--- src/rtl/bcd_seq_add_ctrl_if.sv ---
// Handshake and operand/result bus for the sequential BCD adder.
// The slave side is the adder; the master side is the producer/consumer.
interface bcd_seq_add_ctrl_if #(
  parameter int NUM_DIGITS = 8
);
  logic                      in_valid;
  logic                      in_ready;
  logic [4*NUM_DIGITS-1:0]   a_i;
  logic [4*NUM_DIGITS-1:0]   b_i;
  logic                      cin_i;
  logic                      out_valid;
  logic                      out_ready;
  logic [4*NUM_DIGITS-1:0]   sum_o;
  logic                      cout_o;
  logic                      err_o;
  logic                      busy_o;

  modport master (
    output in_valid, a_i, b_i, cin_i, out_ready,
    input  in_ready, out_valid, sum_o, cout_o, err_o, busy_o
  );

  modport slave (
    input  in_valid, a_i, b_i, cin_i, out_ready,
    output in_ready, out_valid, sum_o, cout_o, err_o, busy_o
  );
endinterface

--- src/rtl/bcd_seq_add_ctrl.sv ---
// Sequential BCD adder: one 2-digit BCD stage processes a digit pair per
// RUN cycle, rippling the decimal carry through a register. Operands with
// any nibble above 9 are rejected straight to DONE with err_o set.
module bcd_seq_add_ctrl #(
  parameter int NUM_DIGITS = 8
) (
  input logic               clk,
  input logic               rst_n,
  bcd_seq_add_ctrl_if.slave bus
);
  localparam int W     = 4 * NUM_DIGITS;
  localparam int PAIRS = NUM_DIGITS / 2;
  localparam int IW    = $clog2(PAIRS + 1);

  typedef enum logic [1:0] {IDLE, RUN, DONE} state_t;

  state_t         state, state_nx;
  logic           ready_q;
  logic [W-1:0]   a_q, b_q, sum_q;
  logic           carry_q, cout_q, err_q;
  logic [IW-1:0]  idx_q;

  logic           accept, bad_digit, last_pair;
  logic [4:0]     lo_raw, hi_raw, lo_adj, hi_adj;
  logic           lo_c;
  logic [7:0]     slice_sum;
  logic           slice_cout;

  assign accept    = bus.in_valid && ready_q && (state == IDLE);
  assign last_pair = (idx_q == IW'(PAIRS - 1));

  // Flag any operand nibble outside 0..9 at the accept point.
  always_comb begin
    bad_digit = 1'b0;
    for (int unsigned i = 0; i < NUM_DIGITS; i++) begin
      if (bus.a_i[4*i +: 4] > 4'd9 || bus.b_i[4*i +: 4] > 4'd9)
        bad_digit = 1'b1;
    end
  end

  // The single 2-digit BCD stage, fed by the low pair of the shifting operands.
  always_comb begin
    lo_raw = {1'b0, a_q[3:0]} + {1'b0, b_q[3:0]} + {4'd0, carry_q};
    lo_adj = lo_raw + 5'd6;
    slice_sum = '0;
    if (lo_raw > 5'd9) begin
      slice_sum[3:0] = lo_adj[3:0];
      lo_c           = 1'b1;
    end else begin
      slice_sum[3:0] = lo_raw[3:0];
      lo_c           = 1'b0;
    end
    hi_raw = {1'b0, a_q[7:4]} + {1'b0, b_q[7:4]} + {4'd0, lo_c};
    hi_adj = hi_raw + 5'd6;
    if (hi_raw > 5'd9) begin
      slice_sum[7:4] = hi_adj[3:0];
      slice_cout     = 1'b1;
    end else begin
      slice_sum[7:4] = hi_raw[3:0];
      slice_cout     = 1'b0;
    end
  end

  // State register.
  always_ff @(posedge clk or negedge rst_n) begin
    if (!rst_n) state <= IDLE;
    else        state <= state_nx;
  end

  // Next-state logic.
  always_comb begin
    state_nx = state;
    case (state)
      IDLE:    if (accept) state_nx = bad_digit ? DONE : RUN;
      RUN:     if (last_pair) state_nx = DONE;
      DONE:    if (bus.out_ready) state_nx = IDLE;
      default: state_nx = IDLE;
    endcase
  end

  // Datapath: operand capture, per-pair shift/accumulate, result hold.
  // Operands shift right by one digit pair per RUN cycle while the sum
  // fills in from the top, so after PAIRS cycles every pair is in place.
  always_ff @(posedge clk or negedge rst_n) begin
    if (!rst_n) begin
      ready_q <= 1'b0;
      a_q     <= '0;
      b_q     <= '0;
      sum_q   <= '0;
      carry_q <= 1'b0;
      cout_q  <= 1'b0;
      err_q   <= 1'b0;
      idx_q   <= '0;
    end else begin
      ready_q <= 1'b1;
      case (state)
        IDLE: begin
          if (accept) begin
            a_q     <= bus.a_i;
            b_q     <= bus.b_i;
            carry_q <= bus.cin_i;
            idx_q   <= '0;
            err_q   <= bad_digit;
            if (bad_digit) begin
              sum_q  <= '0;
              cout_q <= 1'b0;
            end
          end
        end
        RUN: begin
          a_q     <= a_q >> 8;
          b_q     <= b_q >> 8;
          sum_q   <= (sum_q >> 8) | (W'(slice_sum) << (W - 8));
          carry_q <= slice_cout;
          idx_q   <= idx_q + IW'(1);
          if (last_pair) cout_q <= slice_cout;
        end
        default: ;
      endcase
    end
  end

  assign bus.in_ready  = ready_q && (state == IDLE);
  assign bus.out_valid = (state == DONE);
  assign bus.busy_o    = (state != IDLE);
  assign bus.sum_o     = sum_q;
  assign bus.cout_o    = cout_q;
  assign bus.err_o     = err_q;
endmodule

--- src/flat_wrapper.sv ---
// flat-port wrapper written by rule: the top's interface ports become plain ports
module bcd_seq_add_ctrl_flat 
#(
  parameter int NUM_DIGITS = 8
)
  (clk, rst_n, bus_in_valid, bus_a_i, bus_b_i, bus_cin_i, bus_out_ready, bus_in_ready, bus_out_valid, bus_sum_o, bus_cout_o, bus_err_o, bus_busy_o);
  bcd_seq_add_ctrl_if #(.NUM_DIGITS(NUM_DIGITS)) bus_i ();
  input logic clk;
  input logic rst_n;
  input wire logic [$bits(bus_i.in_valid)-1:0] bus_in_valid;
  input wire logic [$bits(bus_i.a_i)-1:0] bus_a_i;
  input wire logic [$bits(bus_i.b_i)-1:0] bus_b_i;
  input wire logic [$bits(bus_i.cin_i)-1:0] bus_cin_i;
  input wire logic [$bits(bus_i.out_ready)-1:0] bus_out_ready;
  output wire logic [$bits(bus_i.in_ready)-1:0] bus_in_ready;
  output wire logic [$bits(bus_i.out_valid)-1:0] bus_out_valid;
  output wire logic [$bits(bus_i.sum_o)-1:0] bus_sum_o;
  output wire logic [$bits(bus_i.cout_o)-1:0] bus_cout_o;
  output wire logic [$bits(bus_i.err_o)-1:0] bus_err_o;
  output wire logic [$bits(bus_i.busy_o)-1:0] bus_busy_o;
  assign bus_i.in_valid = bus_in_valid;
  assign bus_i.a_i = bus_a_i;
  assign bus_i.b_i = bus_b_i;
  assign bus_i.cin_i = bus_cin_i;
  assign bus_i.out_ready = bus_out_ready;
  assign bus_in_ready = bus_i.in_ready;
  assign bus_out_valid = bus_i.out_valid;
  assign bus_sum_o = bus_i.sum_o;
  assign bus_cout_o = bus_i.cout_o;
  assign bus_err_o = bus_i.err_o;
  assign bus_busy_o = bus_i.busy_o;
  bcd_seq_add_ctrl #(.NUM_DIGITS(NUM_DIGITS)) u_core (.clk(clk), .rst_n(rst_n), .bus(bus_i));
endmodule
--- config.mk ---
export PLATFORM = ihp-sg13g2
export DESIGN_NAME = bcd_seq_add_ctrl_flat
export DESIGN_NICKNAME = d
export VERILOG_FILES = /design/src/rtl/bcd_seq_add_ctrl_if.sv /design/src/rtl/bcd_seq_add_ctrl.sv /design/src/flat_wrapper.sv
export SDC_FILE = /design/constraint.sdc
export NUM_CORES = 1
export LEC_CHECK = 0
export BUFFER_PORTS_ARGS = -buffer_cell sg13g2_buf_2
export CAP_MARGIN = 20
export CORE_UTILIZATION = 55
export CTS_BUF_LIST = sg13g2_buf_2
export CTS_CLUSTER_SIZE = 7
export DETAILED_ROUTE_END_ITERATION = 10
export PLACE_DENSITY = 0.87
export SKIP_LAST_GASP = 1
export SYNTH_ARGS = -nofsm -noshare
export SYNTH_HDL_FRONTEND = slang
export SYNTH_SLANG_ARGS = --single-unit
--- constraint.sdc ---
create_clock -name clk -period 2.75 [get_ports clk]
set_input_delay 0.275 -clock clk [delete_from_list [all_inputs] [get_ports clk]]
set_output_delay 0.275 -clock clk [all_outputs]
set_load 0.01 [all_outputs]
Word level (Yosys, flattened, before mapping)
Cells that the tools add are included.
W data, S select, Z words.
{ "word_totals": {"ff_bits": 105, "word_cells": 93} }
{ "classes": {"n_addsub": 7, "n_lt_le_gt_ge": 18, "n_eq_ne": 7, "n_mux": 32, "bitwise_logic": 1, "reduce_logical": 19} }
{ "ops": {"columns": ["operator", "count"], "rows": [
  ["$pmux W32 S2", 3],
  ["$mux W32", 4],
  ["$gt A4 B4 Y1 const B", 16],
  ["$or A24 B32 Y32", 1],
  ["$mux W1", 14],
  ["$add A4 B4 Y5", 2],
  ["$add A5 B1 Y5", 2],
  ["$gt A5 B4 Y1 const B", 2],
  ["$add A4 B3 Y4 const B", 2],
  ["$logic_or A1 B1 Y1", 8],
  ["$mux W2", 4],
  ["$mux W4", 2],
  ["$ne A2 B1 Y1 const B", 3],
  ["$pmux W2 S3", 1],
  ["$pmux W3 S2", 1],
  ["$reduce_and A3 Y1", 2],
  ["$pmux W1 S2", 2],
  ["$reduce_and A2 Y1", 2],
  ["$reduce_and A4 Y1", 1],
  ["$reduce_bool A2 Y1", 2],
  ["$add A3 B1 Y3 const B", 1],
  ["$eq A3 B2 Y1 const B", 1],
  ["$logic_and A1 B1 Y1", 3],
  ["$mux W3", 1],
  ["4 further kinds", 4]
]} }

Depth between registers and ports, before layout
Gate-level depths: netlist of the first run.
{ "logic_depth": {"depth_word": 13, "mapped_depth": 12, "mapped_depth_nobuf": 9} }

Least setup slack after synthesis of the first run
No wires, ideal clock.
{ "synth_timing": {"path_type": "register to register", "start": "reg u_core.carry_q", "end": "reg u_core.sum_q[31] (netlist: u_core.bus.sum_o[31])", "setup_ns": 0.121, "arrival_ns": 1.540, "path_slack_ns": 1.088, "stages_incl_launch_ff": 13, "n_path_buf": 3, "synth_period_minus_slack_ns": 1.662, "cell_sequence": "dfrbpq_1 buf_16 a21oi_2 or2_2 xnor2_1 a221oi_1 buf_4 o21ai_1 buf_4 a21oi_2 o21ai_1 or2_1 o21ai_1"} }
{ "synth_between": {"elab_chain_cells": 8} }
{ "synth_rtl": {"columns": ["item", "line_no", "rtl"], "rows": [
  ["from (decl)", "bcd_seq_add_ctrl.sv:20", "logic carry_q, cout_q, err_q;"],
  ["from (signal assigned)", "bcd_seq_add_ctrl.sv:101", "carry_q <= bus.cin_i;"],
  ["from (signal assigned)", "bcd_seq_add_ctrl.sv:114", "carry_q <= slice_cout;"],
  ["$add A5 B1 Y5 *", "bcd_seq_add_ctrl.sv:43", "lo_raw = {1'b0, a_q[3:0]} + {1'b0, b_q[3:0]} + {4'd0, carry_q};"],
  ["$gt A5 B4 Y1 *", "bcd_seq_add_ctrl.sv:46", "if (lo_raw > 5'd9) begin"],
  ["$mux W1 *", "bcd_seq_add_ctrl.sv:46", null],
  ["$add A5 B1 Y5 *", "bcd_seq_add_ctrl.sv:53", "hi_raw = {1'b0, a_q[7:4]} + {1'b0, b_q[7:4]} + {4'd0, lo_c};"],
  ["$add A4 B3 Y4 or $gt A5 B4 Y1 (tied branches)", "bcd_seq_add_ctrl.sv:54, bcd_seq_add_ctrl.sv:55", null],
  ["$mux W4 *", "bcd_seq_add_ctrl.sv:55", "if (hi_raw > 5'd9) begin"],
  ["$or A24 B32 Y32 *", "bcd_seq_add_ctrl.sv:113", "sum_q <= (sum_q >> 8) | (W'(slice_sum) << (W - 8));"],
  ["$pmux W32 S2 *", "bcd_seq_add_ctrl.sv:96", "case (state)"],
  ["to (signal assigned)", "bcd_seq_add_ctrl.sv:113", null],
  ["to (decl)", "bcd_seq_add_ctrl.sv:19", "logic [W-1:0] a_q, b_q, sum_q;"]
]} }
Every way passes the cells marked *; elsewhere a longest branch is shown, timed or not.
A chain may end at the register's enable or synchronous reset.

Worst setup path in the final report of the first run
{ "layout_timing": {"start": "reg u_core.carry_q", "end": "reg u_core.carry_q"} }
{ "layout_between": {"elab_chain_cells": 7} }
{ "layout_rtl": {"columns": ["item", "line_no"], "rows": [
  ["$add A5 B1 Y5", "bcd_seq_add_ctrl.sv:43"],
  ["$gt A5 B4 Y1", "bcd_seq_add_ctrl.sv:46"],
  ["$mux W1", "bcd_seq_add_ctrl.sv:46"],
  ["$add A5 B1 Y5", "bcd_seq_add_ctrl.sv:53"],
  ["$gt A5 B4 Y1", "bcd_seq_add_ctrl.sv:55"],
  ["$mux W1", "bcd_seq_add_ctrl.sv:55"],
  ["$pmux W1 S2", "bcd_seq_add_ctrl.sv:96"]
]} }
Every way passes these cells.

==> metrics.txt, run 1 <==
# TYPE chip_impl_metric gauge
chip_impl_metric{name="worst-path-max-fanout",unit=""} 8
chip_impl_info{name="critical_path_class",value="register to register"} 1
chip_impl_metric{name="wl_per_cell",unit="um"} 25.1
chip_impl_info{name="violations",value="max-fanout violations"} 1
chip_impl_metric{name="cts_made_buffers",unit=""} 17
chip_impl_metric{name="cts.path.max_buffers",unit=""} 2
chip_impl_info{name="final_cell_mix",value="122 x sg13g2_buf_2, 105 x sg13g2_dfrbpq_1, 82 x sg13g2_o21ai_1, 64 x sg13g2_a21oi_1, 64 x sg13g2_buf_1"} 1
chip_impl_metric{name="clock_sink_total",unit=""} 105
chip_impl_info{name="timing.rr.start",value="u_core.carry_q$_DFFE_PN0P_"} 1
chip_impl_metric{name="timing.critical_path.required",unit="ns"} 2.97
chip_impl_info{name="critical_path.startpoint_type",value="register"} 1
chip_impl_metric{name="power.density_cell_area",unit="nW/um2"} 336
chip_impl_metric{name="layout.core_utilization",unit=""} 0.623
chip_impl_metric{name="drt-total-wl",unit="um"} 19200
chip_impl_metric{name="pin_count_of_the_biggest_net_entering_global_routing",unit=""} 17
chip_impl_metric{name="rr_worst_depth",unit=""} 9
chip_impl_metric{name="number_of_distinct_library_cell_variants_in_the_gate_level_netlist_after_synthesis",unit=""} 34
chip_impl_metric{name="period_minus_slack",unit="ns"} 2.13
chip_impl_metric{name="drv.max_cap_violation_count",unit=""} 0
chip_impl_metric{name="worst_clock_skew_on_the_final_layout",unit="ns"} 0.0139
chip_impl_metric{name="dp_hpwl",unit="um"} 15400
chip_impl_metric{name="metal4_wirelength",unit="um"} 673
chip_impl_metric{name="worst_setup_hold_path_clk_slew",unit="ns"} 0.08
chip_impl_metric{name="ir_worst_vdd",unit="V"} 0.00490
chip_impl_metric{name="slew_headroom",unit=""} 0.829
chip_impl_metric{name="grt.overflow.total",unit=""} 0
chip_impl_metric{name="htree_levels",unit=""} 4
chip_impl_metric{name="drv_slew",unit=""} 0
chip_impl_info{name="hold_path.startpoint",value="bus_out_ready"} 1
chip_impl_metric{name="r2r_setup_slack",unit="ns"} 0.62
chip_impl_metric{name="num_rows",unit=""} 35
chip_impl_metric{name="leakagePower",unit="nW"} 473
chip_impl_info{name="critical_path.reg2reg.endpoint",value="u_core.carry_q$_DFFE_PN0P_"} 1
chip_impl_info{name="holdCritPathClass",value="input port to register"} 1
chip_impl_metric{name="synth_area_per_cell",unit="um2"} 15.9
chip_impl_metric{name="drtIter0Drc",unit=""} 320
chip_impl_info{name="postSynth.topFlopCell",value="sg13g2_dfrbpq_1"} 1
chip_impl_info{name="whs_endpoint",value="u_core.state[1]$_DFFE_PN0P_"} 1
chip_impl_info{name="unrepaired_setup_endpoints_after_global_routing",value="no"} 1
chip_impl_info{name="status",value="complete, but fails checks"} 1
chip_impl_metric{name="clkLatencyLatePin",unit="ns"} 0.35
chip_impl_metric{name="critical-path-max-stage-delay",unit="ns"} 0.34
chip_impl_metric{name="post-layout-total-power",unit="W"} 0.00369
chip_impl_metric{name="num-nets-final",unit=""} 831
chip_impl_metric{name="io-pin-count",unit=""} 106
chip_impl_metric{name="metal3RoutedLength",unit="um"} 8520
chip_impl_metric{name="dr_total_vias",unit=""} 4813
chip_impl_metric{name="synthToLayoutAreaGrowth",unit="%"} 11.0
chip_impl_metric{name="floorplan.tapcells",unit=""} 0
chip_impl_metric{name="netlist_instances",unit=""} 624
chip_impl_metric{name="antenna_violations_before_repair",unit=""} 0
chip_impl_metric{name="fp.dieArea",unit="um2"} 28600
chip_impl_metric{name="tns",unit="ns"} 0
chip_impl_metric{name="flip_flop_and_latch_count_after_synthesis",unit=""} 105
chip_impl_metric{name="postSynthNetCount",unit=""} 693
chip_impl_metric{name="chipHeight",unit="um"} 169
chip_impl_metric{name="yosys_warnings",unit=""} 1
chip_impl_metric{name="placeableCoreArea",unit="um2"} 17700
chip_impl_metric{name="io_buffers",unit=""} 105
chip_impl_metric{name="instances_no_fill",unit=""} 767
chip_impl_metric{name="placedCellCount",unit=""} 743
chip_impl_metric{name="worst_hold_path_cell_count",unit=""} 3
chip_impl_metric{name="antenna_cells",unit=""} 0
chip_impl_metric{name="setup_viol",unit=""} 0
chip_impl_info{name="worstPathCellList",value="a21oi_2 > or2_2 > xnor2_1 > a221oi_1 > o21ai_1 > a21oi_2 > o21ai_1 > or2_1 > a22oi_1"} 1
chip_impl_metric{name="antenna_left",unit=""} 0
chip_impl_metric{name="vias_per_cell",unit=""} 6.28
chip_impl_info{name="clock_tree.root_cell",value="sg13g2_buf_2"} 1
chip_impl_metric{name="routability_congestion_estimate",unit=""} 0.558
chip_impl_metric{name="syn_area",unit="um2"} 9900
chip_impl_metric{name="first_global_vias",unit=""} 4739
chip_impl_metric{name="floorplan.initialDensity",unit=""} 0.561
chip_impl_info{name="end_kind",value="register"} 1
chip_impl_metric{name="arrival",unit="ns"} 2.35
chip_impl_info{name="cts_tree",value="done"} 1
chip_impl_metric{name="cp_num_buf_inv",unit=""} 0
chip_impl_metric{name="die-width",unit="um"} 169
chip_impl_info{name="timing.critical_path.slowest_stage_cell",value="sg13g2_o21ai_1"} 1
chip_impl_metric{name="wirelength_metal2",unit="um"} 10000
chip_impl_metric{name="fmax",unit="MHz"} 470
chip_impl_info{name="layout_commonest_cell",value="sg13g2_buf_2"} 1
chip_impl_metric{name="detail_route.first_pass.iterations",unit=""} 4
chip_impl_metric{name="post_route_cells_drive_above_1_share",unit=""} 0.168
chip_impl_metric{name="cts-resized-gates",unit=""} 0
chip_impl_metric{name="global_route.usage.total",unit=""} 0.0914
chip_impl_metric{name="place_ws",unit="ns"} 0.678
chip_impl_metric{name="number_of_max_fanout_violations_in_the_final_report",unit=""} 1
chip_impl_info{name="worst_path_dominant_cell_family",value="compound AO/OA/AOI/OAI gates"} 1
chip_impl_metric{name="yosysSeqAreaShare",unit=""} 0.520
chip_impl_metric{name="period_share",unit=""} 0.774
chip_impl_metric{name="timing_worst_slew_pin_value",unit="ns"} 0.428
chip_impl_metric{name="timing.final.hold_violations",unit=""} 0
chip_impl_metric{name="grt_first_pass_wirelength",unit="um"} 30400
chip_impl_metric{name="cts_setup_buffers",unit=""} 0
chip_impl_metric{name="ctsHoldBuffers",unit=""} 0
chip_impl_metric{name="least_setup_slack_across_all_paths_after_layout",unit="ns"} 0.621
chip_impl_metric{name="post_route_drc",unit=""} 0
-- worst register-to-register path, delay by kind of cell, from the launching register on --
family	cells	stage delay, ns
AOI/OAI and AO/OA	6	1.16
xor gates and xnor gates	1	0.27
DFF	1	0.30
and+or+nand+nor	2	0.28
-- state kept, by name, summed over array words and instances, names as in the netlist --
| signal | cells |
|---|---|
| u_core.bus.err_o | 1 |
| u_core.idx_q | 3 |
| u_core.bus.cout_o | 1 |
| u_core.carry_q | 1 |
| u_core.bus.sum_o | 32 |
| u_core.b_q | 32 |
| u_core.ready_q | 1 |
| u_core.state | 2 |
| u_core.a_q | 32 |
-- metrics by stage --
step	hold WS (ns)	instance area, um2
after global placement	0.270	10800
final	0.105	11000
after CTS	0.0896	11000
after global routing	0.0510	11000
after floorplan	0.262	9900
after detailed placement	0.276	10800
-- layer usage --
metal / vias to the layer above / global-route usage / share of wire
Metal2: 2214 / 0.237 / 0.52
Metal5: - / 0 / 0
Metal3: 109 / 0.138 / 0.44
Metal4: 0 / 0.00160 / 0.035
Metal1: 2490 / - / -
-- cell families (layout without fill, tap and decap cells) --
logic type,count (synthesis),in the layout,synth area share
xor+xnor,11,11,0.0161
other cells,1,1,0.000733
simple gates,186,186,0.161
compound gates,211,211,0.210
mux,6,6,0.0110
flops,105,105,0.520
buf+inv,104,247,0.0820
-- layout make-up --
| class | count | area [um2] |
|---|---|---|
| repair buffers | 169 | 1420 |
| inverters | 54 | 294 |
| flip-flops and latches | 105 | 5140 |
| tie cells | 1 | 7.26 |
| fillers | 919 | 6660 |
| clock inverters | 7 | 38.1 |
| clock buffers | 17 | 154 |
| multi-input cells | 414 | 3940 |
-- power by group --
part / switching [W] / internal [W] / total [W]
logic: 0.000437 / 0.000294 / 0.000732
clock network: 0.000318 / 0.000129 / 0.000448
registers: 0.000131 / 0.00238 / 0.00251
-- worst max path at each step --
stage / depth (start not counted) / slack [ns] / startpoint / end
2_1_floorplan: 12 / 1.09 / u_core.carry_q$_DFFE_PN0P_ / u_core.bus.sum_o[31]$_DFFE_PN0P_
3_3_place_gp: 9 / 0.75 / bus_a_i[2] / u_core.bus.sum_o[17]$_DFFE_PN0P_
3_5_place_dp: 9 / 0.68 / u_core.carry_q$_DFFE_PN0P_ / u_core.carry_q$_DFFE_PN0P_
4_1_cts: 9 / 0.66 / u_core.carry_q$_DFFE_PN0P_ / u_core.carry_q$_DFFE_PN0P_
5_1_grt: 9 / 0.46 / u_core.carry_q$_DFFE_PN0P_ / u_core.carry_q$_DFFE_PN0P_
6_report: 9 / 0.62 / u_core.carry_q$_DFFE_PN0P_ / u_core.carry_q$_DFFE_PN0P_
-- Yosys cell counts (4+ instances only) --
master / instances / area share
sg13g2_dfrbpq_1: 105 / 0.52
sg13g2_o21ai_1: 82 / 0.075
sg13g2_a21oi_1: 64 / 0.059
sg13g2_nand2_1: 57 / 0.042
sg13g2_inv_1: 54 / 0.030
sg13g2_and2_1: 51 / 0.047
sg13g2_a22oi_1: 50 / 0.055
sg13g2_buf_1: 34 / 0.025
sg13g2_nor2_1: 28 / 0.021
sg13g2_buf_4: 11 / 0.016
sg13g2_xnor2_1: 10 / 0.015
sg13g2_nor3_1: 8 / 0.0073
sg13g2_a221oi_1: 7 / 0.010
sg13g2_nand2b_1: 7 / 0.0064
sg13g2_a21o_1: 6 / 0.0077
sg13g2_mux2_1: 6 / 0.011
sg13g2_nand4_1: 6 / 0.0066
sg13g2_or2_1: 6 / 0.0055
sg13g2_nand3_1: 5 / 0.0046
sg13g2_nor2b_1: 4 / 0.0037
(Power assumes the default switching activity.)
==> inputs of run 2 (changes only) <==
Settings changed: CORE_UTILIZATION 55 to 52.
Clock period 2.75 ns to 1.7 ns, I/O delays scaled along.
==> run 2 against run 1 <==
The run ends with max-fanout violations, negative setup slack unresolved. Sequential share of layout area fell by 3.5 points. Global-route usage fell by 0.31 points. Flip-flop and latch count unchanged. Design area up 8.3%. Non-clock buffer count rose by 69. Clock-buffer cell count unchanged. Power grew 68%. Via count is 11% higher. Clock power grew 64%. Maximum frequency up 23%. Largest cell class unchanged. Largest power group unchanged.
==> metrics.txt, run 2 (synthesis gave the netlist of run 1 again) <==
# TYPE chip_impl_metric gauge
chip_impl_metric{name="antenna_violations_before_repair",unit=""} 0
chip_impl_metric{name="num-nets-final",unit=""} 900
chip_impl_metric{name="worst-path-max-fanout",unit=""} 5
chip_impl_metric{name="setup_viol",unit=""} 2
chip_impl_metric{name="cts.path.max_buffers",unit=""} 2
chip_impl_info{name="cts_tree",value="done"} 1
chip_impl_info{name="clock_tree.root_cell",value="sg13g2_buf_2"} 1
chip_impl_metric{name="worst_setup_hold_path_clk_slew",unit="ns"} 0.08
chip_impl_metric{name="arrival",unit="ns"} 1.95
chip_impl_metric{name="layout.core_utilization",unit=""} 0.637
chip_impl_metric{name="vias_per_cell",unit=""} 6.38
chip_impl_info{name="critical_path.startpoint_type",value="register"} 1
chip_impl_metric{name="power.share.sequential",unit=""} 0.654
chip_impl_metric{name="number_of_max_fanout_violations_in_the_final_report",unit=""} 1
chip_impl_metric{name="share_comb_of_total_power",unit=""} 0.228
chip_impl_metric{name="clkPwrFrac",unit=""} 0.118
chip_impl_metric{name="switching_power",unit="W"} 0.00155
chip_impl_metric{name="first_global_vias",unit=""} 4984
chip_impl_metric{name="pin_count_of_the_biggest_net_entering_global_routing",unit=""} 17
chip_impl_metric{name="floorplan.initialDensity",unit=""} 0.530
chip_impl_metric{name="wl_per_cell",unit="um"} 25.8
chip_impl_metric{name="timing_worst_slew_pin_value",unit="ns"} 0.275
chip_impl_info{name="holdCritPathClass",value="input port to register"} 1
chip_impl_metric{name="post_route_cells_drive_above_1_share",unit=""} 0.185
chip_impl_metric{name="worst_clock_skew_on_the_final_layout",unit="ns"} 0.0211
chip_impl_metric{name="leakagePower",unit="nW"} 508
chip_impl_metric{name="drtIter0Drc",unit=""} 388
chip_impl_metric{name="timing.final.hold_violations",unit=""} 0
chip_impl_metric{name="antenna_cells",unit=""} 0
chip_impl_metric{name="die-width",unit="um"} 173
chip_impl_metric{name="io-pin-count",unit=""} 106
chip_impl_metric{name="drv_slew",unit=""} 0
chip_impl_metric{name="antenna_left",unit=""} 0
chip_impl_info{name="critical_path_class",value="register to register"} 1
chip_impl_metric{name="period_minus_slack",unit="ns"} 1.73
chip_impl_metric{name="cts_made_buffers",unit=""} 17
chip_impl_metric{name="clock_sink_total",unit=""} 105
chip_impl_metric{name="placeableCoreArea",unit="um2"} 18700
chip_impl_info{name="final_cell_mix",value="134 x sg13g2_buf_2, 99 x sg13g2_dfrbpq_1, 85 x sg13g2_buf_1, 82 x sg13g2_o21ai_1"} 1
chip_impl_metric{name="num_rows",unit=""} 36
chip_impl_metric{name="fmax",unit="MHz"} 578
chip_impl_metric{name="htree_levels",unit=""} 4
chip_impl_info{name="end_kind",value="register"} 1
chip_impl_metric{name="synthToLayoutAreaGrowth",unit="%"} 20.2
chip_impl_metric{name="ir_worst_vdd",unit="V"} 0.00662
chip_impl_metric{name="fp.dieArea",unit="um2"} 29900
chip_impl_metric{name="cell_internal_pwr",unit="W"} 0.00467
chip_impl_metric{name="period_share",unit=""} 1.02
chip_impl_metric{name="post_route_drc",unit=""} 0
chip_impl_info{name="layout_commonest_cell",value="sg13g2_buf_2"} 1
chip_impl_metric{name="dr_total_vias",unit=""} 5334
chip_impl_metric{name="dp_hpwl",unit="um"} 15800
chip_impl_metric{name="timing.critical_path.required",unit="ns"} 1.92
chip_impl_metric{name="post-layout-total-power",unit="W"} 0.00622
chip_impl_metric{name="slew_headroom",unit=""} 0.890
chip_impl_metric{name="drv.max_cap_violation_count",unit=""} 0
chip_impl_metric{name="least_setup_slack_across_all_paths_after_layout",unit="ns"} -0.0293
chip_impl_metric{name="clkLatencyLatePin",unit="ns"} 0.35
chip_impl_info{name="violations",value="max-fanout violations, negative setup slack"} 1
chip_impl_metric{name="detail_route.first_pass.iterations",unit=""} 4
chip_impl_metric{name="finalHoldWorstSlack",unit="ns"} 0.0428
chip_impl_info{name="status",value="complete, but fails checks"} 1
chip_impl_metric{name="global_route.usage.total",unit=""} 0.0884
chip_impl_metric{name="chipHeight",unit="um"} 173
chip_impl_metric{name="io_buffers",unit=""} 105
chip_impl_metric{name="grt_first_pass_wirelength",unit="um"} 31600
chip_impl_metric{name="floorplan.tapcells",unit=""} 0
chip_impl_metric{name="drt-total-wl",unit="um"} 21500
chip_impl_metric{name="grt.overflow.total",unit=""} 0
chip_impl_metric{name="power.share.switching",unit=""} 0.249
chip_impl_metric{name="routability_congestion_estimate",unit=""} 0.568
chip_impl_metric{name="power.density_cell_area",unit="nW/um2"} 523
chip_impl_info{name="unrepaired_setup_endpoints_after_global_routing",value="yes"} 1
==> run 2: timing repair <==
action	CTS	global route
gates resized for setup	2	13
pin swaps	2	7
hold endpoints to repair	4	31
gates cloned	0	0
setup buffers	2	11
hold buffers	4	31
endpoints found under the setup margin	3	5
==> run 2: layer usage <==
metal / GRT usage / wire (um) / vias up
Metal5: 0 / 67 / -
Metal4: 0 / 1300 / 7
Metal3: 0.141 / 9250 / 249
Metal2: 0.221 / 10900 / 2446
Metal1: - / - / 2632
==> run 2: metrics by stage <==
| stage | instance area, um2 | setup WS [ns] | std cells | setup TNS, ns |
|---|---|---|---|---|
| after floorplan | 9900 | 0.0383 | 624 | 0 |
| after global placement | 11000 | 0.0211 | 764 | 0 |
| after detailed placement | 11000 | -0.0302 | 764 | -0.0379 |
| after CTS | 11300 | 0.0126 | 794 | 0 |
| after global routing | 11900 | -0.154 | 836 | -0.581 |
| final | 11900 | -0.0293 | 836 | -0.0328 |
==> run 2: power groups by stage <==
stage                     clock (W)  sequential (W)  combinational [W]
after floorplan                   0         0.00404            0.00103
after global placement            0         0.00411            0.00113
after detailed placement          0         0.00414            0.00121
after CTS                  0.000744         0.00406            0.00123
after global routing       0.000825         0.00410            0.00155
final                      0.000734         0.00407            0.00142
==> run 2: layout make-up <==
| class | count | area [um2] |
|---|---|---|
| fillers | 897 | 6780 |
| flip-flops and latches | 105 | 5150 |
| multi-input cells | 414 | 3980 |
| repair buffers | 238 | 2260 |
| inverters | 54 | 294 |
| clock buffers | 17 | 154 |
| clock inverters | 7 | 38.1 |
| tie cells | 1 | 7.26 |
==> run 2: worst max-delay path, cell delays in order (launching register included) <==
cell             delay (ns)
sg13g2_dfrbpq_2        0.24
sg13g2_a21oi_2         0.10
sg13g2_or2_2           0.16
sg13g2_xnor2_1         0.19
sg13g2_a221oi_1        0.13
sg13g2_buf_2           0.12
sg13g2_buf_1           0.08
sg13g2_nor3_2          0.16
sg13g2_nor2b_1         0.16
sg13g2_nor3_2          0.06
sg13g2_or2_1           0.12
sg13g2_o21ai_1         0.08
==> run 2: final timing paths <==
| check | startpoint | to | slack, ns | depth (start not counted) |
|---|---|---|---|---|
| worst max-delay path | u_core.carry_q$_DFFE_PN0P_ | u_core.bus.sum_o[31]$_DFFE_PN0P_ | -0.03 | 11 |
| worst min-delay path | bus_b_i[27] | u_core.b_q[27]$_DFFE_PN0P_ | 0.04 | 3 |
| worst max register to register | u_core.carry_q$_DFFE_PN0P_ | u_core.bus.sum_o[31]$_DFFE_PN0P_ | -0.03 | 11 |
| worst min register to register | u_core.a_q[9]$_DFFE_PN0P_ | u_core.a_q[9]$_DFFE_PN0P_ | 0.30 | 2 |
| max in group asynchronous | rst_n | u_core.a_q[21]$_DFFE_PN0P_ | 1.11 | 3 |
| min in group asynchronous | rst_n | u_core.a_q[19]$_DFFE_PN0P_ | 0.09 | 1 |
